**config.mk**
```make
export PLATFORM = asap7
export DESIGN_NAME = ram_req_ctrl
export DESIGN_NICKNAME = d
export VERILOG_FILES = /design/src/rtl/ram_ctrl_pkg.sv /design/src/rtl/ram_rsp_fifo.sv /design/src/rtl/ram_req_ctrl.sv
export SDC_FILE = /design/constraint.sdc
export NUM_CORES = 1
export LEC_CHECK = 0
export CAP_MARGIN = 20
export CORE_ASPECT_RATIO = 1.2
export CORE_MARGIN = 1
export CORE_UTILIZATION = 45
export CORNER = TC
export DETAILED_ROUTE_END_ITERATION = 8
export DONT_BUFFER_PORTS = 1
export GPL_TIMING_DRIVEN = 0
export SYNTH_ARGS = -nofsm -noshare
export SYNTH_HDL_FRONTEND = slang
export SYNTH_SLANG_ARGS = --single-unit
```
**constraint.sdc**
```tcl
# times in ps, capacitances in fF
create_clock -name clka -period 400 [get_ports clka]
set_input_delay 80 -clock clka [delete_from_list [all_inputs] [get_ports clka]]
set_output_delay 80 -clock clka [all_outputs]
set_load 5 [all_outputs]
```
**src/rtl/ram_ctrl_pkg.sv**
```systemverilog
// ram_ctrl_pkg: shared defaults and state type for the RAM request controller
package ram_ctrl_pkg;
  localparam int WIDTH_DEF  = 32;
  localparam int ADDR_DEF   = 10;
  localparam int DEPTH_DEF  = 1024;
  localparam int RD_LAT_DEF = 1;
  typedef enum logic {CLEAR, RUN} state_t;
endpackage

```
**src/rtl/ram_rsp_fifo.sv**
```systemverilog
// ram_rsp_fifo: small response FIFO with occupancy count, push and pop allowed together
module ram_rsp_fifo #(
  parameter  int W  = 32,
  parameter  int D  = 2,
  localparam int PW = $clog2(D),
  localparam int CW = $clog2(D + 1)
) (
  input  logic          clk_i,
  input  logic          rst_ni,
  input  logic          push_i,
  input  logic [W-1:0]  din_i,
  input  logic          pop_i,
  output logic [W-1:0]  dout_o,
  output logic          full_o,
  output logic          empty_o,
  output logic [CW-1:0] count_o
);
  logic [W-1:0]  mem_q [D];
  logic [PW-1:0] wr_q, rd_q;
  logic [CW-1:0] cnt_q;
  logic          wr_en, rd_en;
  function automatic logic [PW-1:0] nxt(input logic [PW-1:0] p);
    return (p == PW'(D - 1)) ? '0 : p + 1'b1;
  endfunction
  assign rd_en   = pop_i && !empty_o;
  assign wr_en   = push_i && (!full_o || rd_en);
  assign full_o  = cnt_q == CW'(D);
  assign empty_o = cnt_q == '0;
  assign count_o = cnt_q;
  assign dout_o  = mem_q[rd_q];
  // storage and pointers; storage is cleared so the head reads zero in reset
  always_ff @(posedge clk_i or negedge rst_ni)
    if (!rst_ni) begin
      for (int i = 0; i < D; i++) mem_q[i] <= '0;
      wr_q  <= '0;
      rd_q  <= '0;
      cnt_q <= '0;
    end else begin
      if (wr_en) begin
        mem_q[wr_q] <= din_i;
        wr_q        <= nxt(wr_q);
      end
      if (rd_en) rd_q <= nxt(rd_q);
      cnt_q <= cnt_q + CW'(wr_en) - CW'(rd_en);
    end
endmodule

```
**src/rtl/ram_req_ctrl.sv**
```systemverilog
// ram_req_ctrl: single-port RAM front end with credit-limited read responses; RAM_CLEAR_EN adds a zeroing sweep after reset
module ram_req_ctrl import ram_ctrl_pkg::*; #(
  parameter int WIDTH  = WIDTH_DEF,
  parameter int ADDR   = ADDR_DEF,
  parameter int DEPTH  = DEPTH_DEF,
  parameter int RD_LAT = RD_LAT_DEF
) (
  input  logic             clka,
  input  logic             rsta,
  input  logic             cmd_valid,
  output logic             cmd_ready,
  input  logic             cmd_we,
  input  logic [ADDR-1:0]  cmd_addr,
  input  logic [WIDTH-1:0] cmd_wdata,
  output logic             rsp_valid,
  input  logic             rsp_ready,
  output logic [WIDTH-1:0] rsp_rdata,
  output logic             ram_ena,
  output logic             ram_wea,
  output logic [ADDR-1:0]  ram_addra,
  output logic [WIDTH-1:0] ram_dina,
  input  logic [WIDTH-1:0] ram_douta,
  output logic             busy
);
  localparam int FD = RD_LAT + 1;
  localparam int CW = $clog2(FD + 1);
`ifdef RAM_CLEAR_EN
  localparam state_t RST_ST = CLEAR;
`else
  localparam state_t RST_ST = RUN;
`endif
  state_t           state_q;
  logic [ADDR-1:0]  sweep_q, addr_q;
  logic [WIDTH-1:0] din_q;
  logic             ena_q, we_q;
  logic [RD_LAT:0]  pipe_q;
  logic [CW-1:0]    fifo_cnt;
  logic [CW:0]      pend;
  logic             fifo_full, fifo_empty, credit, acc, rd_acc;
  // outstanding reads: still in the RAM pipeline plus already parked in the FIFO
  always_comb begin
    pend = (CW + 1)'(fifo_cnt);
    for (int i = 0; i <= RD_LAT; i++) pend = pend + (CW + 1)'(pipe_q[i]);
  end
  // a read needs a guaranteed FIFO slot even if the consumer stalls from now on
  assign credit    = (pend < (CW + 1)'(FD)) && !fifo_full;
  assign cmd_ready = rsta && (state_q == RUN) && (cmd_we || credit);
  assign acc       = cmd_valid && cmd_ready;
  assign rd_acc    = acc && !cmd_we;
`ifdef RAM_CLEAR_EN
  assign busy = rsta && (state_q == CLEAR);
`else
  assign busy = 1'b0;
`endif
  assign ram_ena   = ena_q;
  assign ram_wea   = we_q;
  assign ram_addra = addr_q;
  assign ram_dina  = din_q;
  assign rsp_valid = !fifo_empty;
  // state, registered RAM port and read-latency tracker
  always_ff @(posedge clka or negedge rsta)
    if (!rsta) begin
      state_q <= RST_ST;
      sweep_q <= '0;
      ena_q   <= 1'b0;
      we_q    <= 1'b0;
      addr_q  <= '0;
      din_q   <= '0;
      pipe_q  <= '0;
    end else begin
      pipe_q <= {pipe_q[RD_LAT-1:0], rd_acc};
      if (state_q == CLEAR) begin
        ena_q   <= 1'b1;
        we_q    <= 1'b1;
        addr_q  <= sweep_q;
        din_q   <= '0;
        sweep_q <= sweep_q + 1'b1;
        if (sweep_q == ADDR'(DEPTH - 1)) state_q <= RUN;
      end else begin
        ena_q <= acc;
        we_q  <= acc && cmd_we;
        if (acc) begin
          addr_q <= cmd_addr;
          din_q  <= cmd_wdata;
        end
      end
    end
  ram_rsp_fifo #(.W(WIDTH), .D(FD)) u_fifo (
    .clk_i   (clka),
    .rst_ni  (rsta),
    .push_i  (pipe_q[RD_LAT]),
    .din_i   (ram_douta),
    .pop_i   (rsp_ready),
    .dout_o  (rsp_rdata),
    .full_o  (fifo_full),
    .empty_o (fifo_empty),
    .count_o (fifo_cnt)
  );
endmodule

```
Word-level counts from Yosys, hierarchy flattened
Index checks and enable logic that the tools add are counted.
- bits in registers: 125
- latch bits: 0
- RAM bits: 0
- bits in read-only memories: 0
- output and inout port bits: 79
- word-level logic and storage cells: 59
- memories kept: 0
- add/sub/neg operators: 7
- $mul: 0
- divide/modulo/power cells: 0
- $lt $le $gt $ge: 4
- eq/ne operators: 3
- shift-type cells: 0
- muxes and demuxes: 16
- bitwise operators: 2
- reductions and logical operators: 15
- operators by type and width (operator ; number):
    2-to-1 mux 32 bit ; 6
    bitwise mux 64 bit ; 1
    demux 32 bit (select 1 bit) ; 1
    2-to-1 mux 10 bit ; 2
    adder 10 x 1 -> 10 bit (second input constant) ; 1
    equality test 10 bit (second input constant) ; 1
    logical AND 1 bit ; 9
    2-to-1 mux 1 bit ; 6
    greater-or-equal comparator 2 bit (second input constant) ; 2
    inverter 1 -> 2 bit ; 2
    adder 2 x 1 -> 3 bit ; 1
    adder 3 x 1 -> 3 bit ; 1
    zero test 1 bit ; 3
    less-than comparator 3 x 2 -> 1 bit (second input constant) ; 1
    adder 1 bit (second input constant) ; 2
    adder 2 x 1 -> 2 bit ; 1
    equality test 2 bit (second input constant) ; 1
    zero test 2 bit ; 1
    logical OR 1 bit ; 2
    less-than comparator 2 x 1 -> 1 bit (second input constant) ; 1
    != test 2 x 1 -> 1 bit (second input constant) ; 1
    subtractor 2 x 1 -> 2 bit ; 1

Depth between registers and ports, before layout
Gate-level depths: netlist of run 1.
- depth after elaboration: 9
- depth in mapped cells: 7

By module
Synthesis of run 1 repeated with hierarchy kept, for this count alone.
- cell total of the unflattened synthesis: 567
- area, all modules: 86.809 um2
- by module, submodules not included (module ; instances ; cells each ; area each (um2) ; seq. area each (um2)):
    ram_rsp_fifo ; 1 ; 341 ; 49.864 ; 25.777
    ram_req_ctrl ; 1 ; 226 ; 36.946 ; 21.608

Worst setup path after synthesis of run 1
OpenSTA, ideal clock, no wires.
- kind: register to output
- from: register u_fifo.cnt_q[0] (netlist: u_fifo.count_o[0])
- to: output port cmd_ready
- data arrival time: 207.4 ps
- required time: 320.0 ps
- setup slack: 112.6 ps
- cell stages (with the launch flop): 7
- buffers on the path: 3
- cell sequence: DFFASRHQNx1 > BUFx6f > OA21x2 > AO21x1 > BUFx6f > BUFx6f > AND3x1
- word-level cells in the longest chain between the ends: 6
- ends and longest elaborated chain (item ; RTL line ; RTL):
    start: declaration ; ram_rsp_fifo.sv:20 ; logic [CW-1:0] cnt_q;
    start signal: assignment ; ram_rsp_fifo.sv:44 ; cnt_q <= cnt_q + CW'(wr_en) - CW'(rd_en);
    adder 2 x 1 -> 3 bit ; ram_req_ctrl.sv:43 ; for (int i = 0; i <= RD_LAT; i++) pend = pend + (CW + 1)'(pipe_q[i]);
    adder 3 x 1 -> 3 bit ; ram_req_ctrl.sv:43 ;
    less-than comparator 3 x 2 -> 1 bit ; ram_req_ctrl.sv:46 ; assign credit = (pend < (CW + 1)'(FD)) && !fifo_full;
    logical AND 1 bit * ; ram_req_ctrl.sv:46 ;
    logical OR 1 bit * ; ram_req_ctrl.sv:47 ; assign cmd_ready = rsta && (state_q == RUN) && (cmd_we || credit);
    logical AND 1 bit * ; ram_req_ctrl.sv:47 ;
    end: declaration ; ram_req_ctrl.sv:11 ; output logic cmd_ready,
Every way passes the cells marked *; elsewhere a longest branch is shown, timed or not.

Worst setup path after layout of run 1
Same ends and word-level chain as after synthesis.

==> flow_summary.toml, run 1 <==
[synth]
async_flop_share_pct = 100.0
synthCells = 618
ys_types = 30
synth_area_per_cell_sq_um = 0.1454
synth_warnings = 1
synth-seq-cells = 125
ys_seq_area_share_pct = 52.74
syn_area_sq_um = 89.84
ys.flop_type = "DFFASRHQNx1"

[critical_path]
crit_fanout = 10
critical_path.endpoint_type = "output pin"
r2r_start = "u_fifo.count_o[1]$_DFF_PN0_"
ff2ff_path_depth = 6
path_class = "reg -> out"
cp.required_ps = 320
crit_arrival_ps = 307
start_kind = "register"
regToRegSetupSlack_ps = 129
cp_common_cell = "BUFx6f"
reg2reg_to = "u_fifo.mem_q[29]$_DFFE_PN0P_"
path_cells = "BUFx6f > OA21x2 > AO21x1 > BUFx6f > BUFx6f > AND3x1"
slowest_stage = "DFFASRHQNx1"
slowest_delay_ps = 58

[final_layout]
fillCellCount = 1060
layout.nets = 899
syn2layout_area_growth_pct = 20.51
diodes = 0
regArea_sq_um = 47.39
fin_cells = 947
utilization_pct = 54.74
fin_area_sq_um = 108.3
multi_input_area_sq_um = 34.51
layout_common_cells = "DFFASRHQNx1 (125), TIEHIx1 (125), INVx1 (91), BUFx2 (86), NOR2x1 (70)"
layout-drive-gt1-share_pct = 30.37

[sta]
worst_slew_margin_rel_pct = 23.25
period_share_pct = 96.66
fin_tns_setup_ps = 0
maxSlewViolCount = 0
rsz0062_at_grt = "false"
fin_worst_skew_ps = 5.287
setup_ws_ps = 13.36
max_freq_mhz = 2586
worst_pin_slew_ps = 245.6
setup_viol = 0
whs_ps = 5.129
post-route-min-period_ps = 386.6
hold_viol = 0

[clock_tree]
clkTransAtPathRegs_ps = 14
cts_made_buffers = 17
clock_path_buffers = 2
clk_latency_ps = 83
cts_tree = "built"
h-tree-depth = 4
clock_sinks = 125
clock_tree.root_cell = "BUFx4"

[global_route]
grt_max_degree = 126
grt_pass1_wl_mm = 2.970
overflow = 0
grt_util_all_layers_pct = 9.044
grt_pass1_vias = 5739

[floorplan]
die_area_sq_um = 260.4
start_util_pct = 45.42
core_sq_um = 197.8
io_pins = 158
die_w_microns = 14.90
row_count = 57
die_y_microns = 17.48

[power_and_ir_drop]
p_leak_nw = 76.28
power_density_nw_per_um2 = 8427
vdd_drop_max_v = 0.003577
total_power_mw = 0.9124

[placement]
numPortBuffers = 0
place_congestion = 0.5672
dp_cells = 856
placed_area_sq_um = 98.59
dp_slack_ps = 101.8
hpwl_mm = 1.336

[route]
via_per_inst = 6.363
first_pass_iters = 5
wl_m2_microns = 682
vias = 6026
drt_wl_total_mm = 1.931
avgRoutedWirePerCell_microns = 2.039
antenna_left = 0
drc = 0
wl_m3_microns = 926
dr_wl_m4_microns = 232
drt_iter0_markers = 173

[hold_path]
min_from = "ram_douta[0]"
hold-path-cell-count = 1
hold-path-endpoint = "u_fifo.mem_q[0]$_DFFE_PN0P_"
hold_path_class = "in -> reg"

[outcome]
status = "finished clean"

[run]
drv_cap = 0
state kept, by name, indices dropped and copies added, names as in the netlist:
name            flops
sweep_q            10
pipe_q              2
ram_wea             1
ram_ena             1
u_fifo.wr_q         1
u_fifo.rd_q         1
u_fifo.mem_q       64
state_q             1
ram_addra          10
u_fifo.count_o      2
ram_dina           32
cell type report:
| class | instances | area share [%] |
|---|---|---|
| repair buffers | 59 | 4.067 |
| flip-flops and latches | 125 | 43.77 |
| clock buffers | 25 | 4.350 |
| tie cells | 126 | 5.090 |
| well taps | 114 | 3.070 |
| plain buffers | 44 | 3.528 |
| clock inverters | 7 | 0.5252 |
| inverters | 92 | 3.730 |
| multi-input cells | 355 | 31.87 |
synth_stat cells (all sizes together) (3+ instances only):
cell type	number	share of area, %
INV	92	4.5
AOI21	4	0.52
NOR2	70	6.8
AND3	40	3.9
OA21	65	7.4
DFFASRHQN	125	53
XNOR2	8	1.4
OR5	4	0.52
AND2	4	0.39
AO32	3	0.39
AO221	9	1.6
AO21	70	7.3
NAND2	66	6.5
OAI21	3	0.39
BUF	44	4.3
kinds of logic after synthesis:
family | after synthesis | share of synthesized area, %
simple gates | 189 | 18.65
buf+inv | 136 | 8.747
flops | 125 | 52.74
xor+xnor | 10 | 1.785
other cells | 2 | 0.09737
compound gates | 156 | 17.98
worst max-delay path by stage:
stage                                 from         to  slack, ps  cells past startpoint
2_1_floorplan  u_fifo.count_o[0]$_DFF_PN0_  cmd_ready        113                      6
3_3_place_gp   u_fifo.count_o[0]$_DFF_PN0_  cmd_ready        101                      6
3_5_place_dp   u_fifo.count_o[0]$_DFF_PN0_  cmd_ready        102                      6
4_1_cts        u_fifo.count_o[0]$_DFF_PN0_  cmd_ready         10                      6
5_1_grt        u_fifo.count_o[0]$_DFF_PN0_  cmd_ready        0.8                      6
6_report       u_fifo.count_o[0]$_DFF_PN0_  cmd_ready         13                      6
routing by layer:
layer	vias to the layer above	part of all wire, %	global-route usage (%)
M7	-	0	0
M6	0	0	0
M5	0	4.7	3.422
M4	90	12	4.223
M3	390	48	17.87
M2	3300	35	19.16
M1	2246	-	-
timing repair:
action | 4_1_cts | 5_1_grt
setup buffers | 0 | 0
hold buffers | 29 | 30
endpoints found under the hold margin | 154 | 33
endpoints found under the setup margin | 0 | 0
worst max-delay path, delay by kind of cell (launching register included):
| kind | cells | cell delay [ps] |
|---|---|---|
| compound gates | 2 | 46 |
| buf+inv | 3 | 72 |
| flops | 1 | 58 |
| simple gates | 1 | 45 |
power by group:
part           switching (mW)  internal, mW
combinational           0.158        0.0793
sequential            0.00858         0.268
clock                   0.153         0.247
No activity file was read; power rests on OpenSTA's default activity.
==> run 2: changes to the inputs <==
--- a/config.mk
+++ b/config.mk
@@ -8,11 +8,14 @@
 export CAP_MARGIN = 20
 export CORE_ASPECT_RATIO = 1.2
 export CORE_MARGIN = 1
-export CORE_UTILIZATION = 45
+export CORE_UTILIZATION = 55
 export CORNER = TC
+export CTS_BUF_LIST = BUFx4_ASAP7_75t_R
+export CTS_CLUSTER_DIAMETER = 40
 export DETAILED_ROUTE_END_ITERATION = 8
 export DONT_BUFFER_PORTS = 1
 export GPL_TIMING_DRIVEN = 0
+export PLACE_DENSITY = 0.73
 export SYNTH_ARGS = -nofsm -noshare
 export SYNTH_HDL_FRONTEND = slang
 export SYNTH_SLANG_ARGS = --single-unit
==> flow_summary.toml, run 2 (synthesized netlist as in run 1, its figures left out) <==
[outcome]
status = "finished clean"

[clock_tree]
clkTransAtPathRegs_ps = 22
clock_path_buffers = 2
clock_tree.root_cell = "BUFx4"
cts_tree = "built"
postCtsHoldBufs = 2
clk_latency_ps = 74
h-tree-depth = 4
cts_setup_buffers = 0
clock_sinks = 125
cts_made_buffers = 17

[final_layout]
layout_common_cells = "DFFASRHQNx1 (125), TIEHIx1 (125), INVx1 (91), NOR2x1 (70)"
fillCellCount = 870
layout-drive-gt1-share_pct = 25.16
largest_reg_flops = 64
top_register = "u_fifo.mem_q"
layout.nets = 842
syn2layout_area_growth_pct = 12.72
diodes = 0

[placement]
place_congestion = 0.5649
numPortBuffers = 0
hpwl_mm = 1.300

[critical_path]
crit_fanout = 10
cp.required_ps = 320
crit_arrival_ps = 302
start_kind = "register"
path_class = "reg -> out"
critical_path.endpoint_type = "output pin"

[global_route]
overflow = 0
grt_pass1_vias = 5719
top_usage_layer = "M2"
m4_usage_pct = 5.607
grt_pass1_wl_mm = 2.829
grtUsagem3_pct = 19.67
grt_util_all_layers_pct = 10.22
use_m2_pct = 21.06
grt_max_degree = 126

[floorplan]
io_pins = 158
die_y_microns = 16
start_util_pct = 56.20
row_count = 51
core_sq_um = 159.9
die_w_microns = 13.67
die_area_sq_um = 218.7

[route]
first_pass_iters = 3
drc = 0
avgRoutedWirePerCell_microns = 2.049
via_per_inst = 6.681
drt_iter0_markers = 182
drt_wl_total_mm = 1.797
vias = 5859
antenna_left = 0

[sta]
maxSlewViolCount = 0
hold_viol = 0
worst_pin_slew_ps = 245.6
rsz0062_at_grt = "false"
period_share_pct = 95.62
setup_viol = 0
worst_slew_margin_rel_pct = 23.25
fin_tns_setup_ps = 0
post-route-min-period_ps = 382.5
max_freq_mhz = 2614
fin_worst_skew_ps = 5.177

[power_and_ir_drop]
power_density_nw_per_um2 = 7215
p_leak_nw = 67.94
total_power_mw = 0.7307
vdd_drop_max_v = 0.002486

[hold_path]
hold_path_class = "in -> reg"

[run]
drv_cap = 0
-- run 2: cell types whose count changed in the layout (fill, tap and decap cells not counted), sizes merged --
cell and delta:
BUF -61, INV +3
-- run 2: per-layer routing --
metal  vias up  wire [microns]
M1        2131               -
M2        3161             550
M3         467             864
M4         100             268
M5           0             113
M6           0               0
M7           -               0
-- run 2: where the power goes --
part	switching [mW]	internal [mW]
Clock	0.130	0.100
Sequential	0.00861	0.266
Combinational	0.154	0.0720
-- run 2: worst paths after layout --
check / cells after the start / slack, ps / endpoint / start
hold / removal: 1 / 8 / u_fifo.mem_q[61]$_DFFE_PN0P_ / ram_douta[29]
min in group asynchronous: 1 / 11 / u_fifo.mem_q[57]$_DFFE_PN0P_ / rsta
setup reg to reg: 6 / 125 / u_fifo.mem_q[4]$_DFFE_PN0P_ / u_fifo.count_o[1]$_DFF_PN0_
hold reg to reg: 1 / 51 / pipe_q[1]$_DFF_PN0_ / pipe_q[0]$_DFF_PN0_
max in group asynchronous: 1 / 262 / state_q$_DFF_PN1_ / rsta
setup / recovery: 6 / 18 / cmd_ready / u_fifo.count_o[0]$_DFF_PN0_
-- run 2: area by class of cell --
class                           instances  area [sq um]  area share (%)
Tap cell                              102         2.974           2.937
Multi-Input combinational cell        355         34.51           34.08
Clock buffer                           21         2.143           2.116
Inverter                               92         4.039           3.988
Timing Repair Buffer                    2        0.2479          0.2447
Clock inverter                         10        0.6415          0.6335
Buffer                                 44         3.820           3.772
Sequential cell                       125         47.39           46.79
Tie cell                              126         5.511           5.442
-- run 2: critical path, cell delays in order, from the launching register on --
cell and delay, ps:
DFFASRHQNx1 61, BUFx6f 25, OA21x2 25, AO21x1 21, BUFx6f 23, BUFx6f 23
AND3x1 45
-- run 2: metrics by stage --
| step | std cells | utilization [%] | setup WS, ps | hold slack, ps | cell area, sq um |
|---|---|---|---|---|---|
| floorplan | 742 | - | 112.6 | 50.85 | 95.27 |
| global placement | 844 | 61.45 | 99.51 | 52.05 | 98.24 |
| detailed placement | 844 | 61.45 | 100.3 | 52.43 | 98.24 |
| finish | 877 | 63.35 | 17.51 | 8.446 | 101.3 |
| global route | 877 | 63.35 | 5.176 | 1.422 | 101.3 |
| CTS | 877 | 63.35 | 14.63 | 5.626 | 101.3 |
==> run 3: changes to the inputs <==
--- a/config.mk
+++ b/config.mk
@@ -16,6 +16,7 @@
 export DONT_BUFFER_PORTS = 1
 export GPL_TIMING_DRIVEN = 0
 export PLACE_DENSITY = 0.73
+export SETUP_SLACK_MARGIN = 30.0
 export SYNTH_ARGS = -nofsm -noshare
 export SYNTH_HDL_FRONTEND = slang
 export SYNTH_SLANG_ARGS = --single-unit
==> flow_summary.toml, run 3 (synthesized netlist as in run 1, its figures left out) <==
[final_layout]
layout.nets = 847
fin_cells = 882
diodes = 0
syn2layout_area_growth_pct = 13.50
largest_reg_flops = 64
layout_common_cells = "DFFASRHQNx1 (125), TIEHIx1 (125), INVx1 (91), NOR2x1 (70)"
top_register = "u_fifo.mem_q"
layout-drive-gt1-share_pct = 25.77
utilization_pct = 63.78

[clock_tree]
h-tree-depth = 4
clk_latency_ps = 74
clock_sinks = 125
cts_tree = "built"
cts_made_buffers = 17
clock_path_buffers = 2
clock_tree.root_cell = "BUFx4"
clkTransAtPathRegs_ps = 21

[sta]
maxSlewViolCount = 0
rsz0062_at_grt = "false"
setup_viol = 0
period_share_pct = 89.33
hold_viol = 0
worst_pin_slew_ps = 269.6
worst_slew_margin_rel_pct = 15.76
max_freq_mhz = 2799
fin_tns_setup_ps = 0
fin_worst_skew_ps = 5.354
post-route-min-period_ps = 357.3
whs_ps = 6.887
setup_ws_ps = 42.68

[power_and_ir_drop]
vdd_drop_max_v = 0.002487
p_leak_nw = 69.65
power_density_nw_per_um2 = 7179

[placement]
dp_cells = 844
dp_slack_ps = 100.3
place_congestion = 0.5649
hpwl_mm = 1.300
numPortBuffers = 0

[route]
wl_m3_microns = 870
wl_m2_microns = 553
avgRoutedWirePerCell_microns = 2.042
drt_iter0_markers = 200
drc = 0
antenna_left = 0
first_pass_iters = 4
via_per_inst = 6.685
vias = 5896
drt_wl_total_mm = 1.801
dr_wl_m4_microns = 263

[critical_path]
ff2ff_path_depth = 8
cp_common_cell = "BUFx6f"
slowest_stage = "DFFASRHQNx1"
cp.required_ps = 320
reg2reg_to = "ram_dina[26]$_DFFE_PN0P_"
path_cells = "BUFx6f > OA21x2 > AO21x1 > BUFx6f > BUFx12f > AND3x4"
regToRegSetupSlack_ps = 118
path_class = "reg -> out"
path_buf_inv = 3
critical_path.top_delay_family = "flip-flops"
crit_arrival_ps = 277
r2r_start = "u_fifo.count_o[0]$_DFF_PN0_"
crit_fanout = 10
slowest_delay_ps = 63
critical_path.endpoint_type = "output pin"
start_kind = "register"

[run]
drv_cap = 0

[global_route]
grt_max_degree = 126
grt_pass1_wl_mm = 2.839
grt_util_all_layers_pct = 10.26
grt_pass1_vias = 5740
overflow = 0

[floorplan]
start_util_pct = 56.20
die_y_microns = 16
row_count = 51
die_area_sq_um = 218.7
die_w_microns = 13.67
io_pins = 158
core_sq_um = 159.9

[outcome]
status = "finished clean"

[hold_path]
hold_path_class = "in -> async"
[run 3: worst max path at each step]
stage                                      startpoint         to  slack (ps)  depth (start not counted)
final                     u_fifo.count_o[0]$_DFF_PN0_  cmd_ready          43                          6
after floorplan           u_fifo.count_o[0]$_DFF_PN0_  cmd_ready         113                          6
after global placement    u_fifo.count_o[0]$_DFF_PN0_  cmd_ready         100                          6
after CTS                 u_fifo.count_o[0]$_DFF_PN0_  cmd_ready          34                          6
after global routing      u_fifo.count_o[0]$_DFF_PN0_  cmd_ready          31                          6
after detailed placement  u_fifo.count_o[0]$_DFF_PN0_  cmd_ready         100                          6
[run 3: worst reg2reg max path, stage delays in order, from the launching register on]
cell         delay (ps)
DFFASRHQNx1          63
BUFx6f               23
OA21x2               25
AO21x1               23
BUFx6f               20
BUFx3                28
NAND2x2              26
BUFx3                32
AO21x2               24
[run 3: layer usage]
| layer | global-route usage, % | up-vias | part of all wire, % |
|---|---|---|---|
| M6 | 0 | 0 | 0 |
| M3 | 19.82 | 480 | 48 |
| M2 | 21.06 | 3177 | 31 |
| M7 | 0 | - | 0 |
| M5 | 4.464 | 0 | 6.3 |
| M1 | - | 2141 | - |
| M4 | 5.607 | 98 | 15 |
[run 3: area by class of cell]
type,instances,area (sq um)
buffer,44,3.966
clock buffer,21,2.143
clock inverter,10,0.6415
fill,863,57.90
inverter,92,4.039
multi-input combinational,355,34.63
sequential,125,47.39
tap,102,2.974
tie,126,5.511
timing repair buffer,7,0.6853
[run 3: power by group]
part	leakage (nW)	switching [mW]	internal (mW)
Clock	3.12	0.130	0.100
Sequential	20.7	0.00861	0.266
Combinational	45.8	0.155	0.0732
Total	69.7	0.293	0.439
[run 3: repair_timing]
item / in CTS / in global routing
endpoints found under the setup margin: 1 / 21
pin swaps: 0 / 2
hold buffers: 2 / 0
setup buffers: 5 / 0
endpoints found under the hold margin: 126 / 0
[run 3: stage by stage]
stage | total power [mW] | area, sq um
finish | 0.7321 | 102.0
global route | 0.7551 | 102.0
CTS | 0.7351 | 101.8
detailed placement | 0.5016 | 98.24
global placement | 0.5006 | 98.24
floorplan | 0.4815 | 95.27
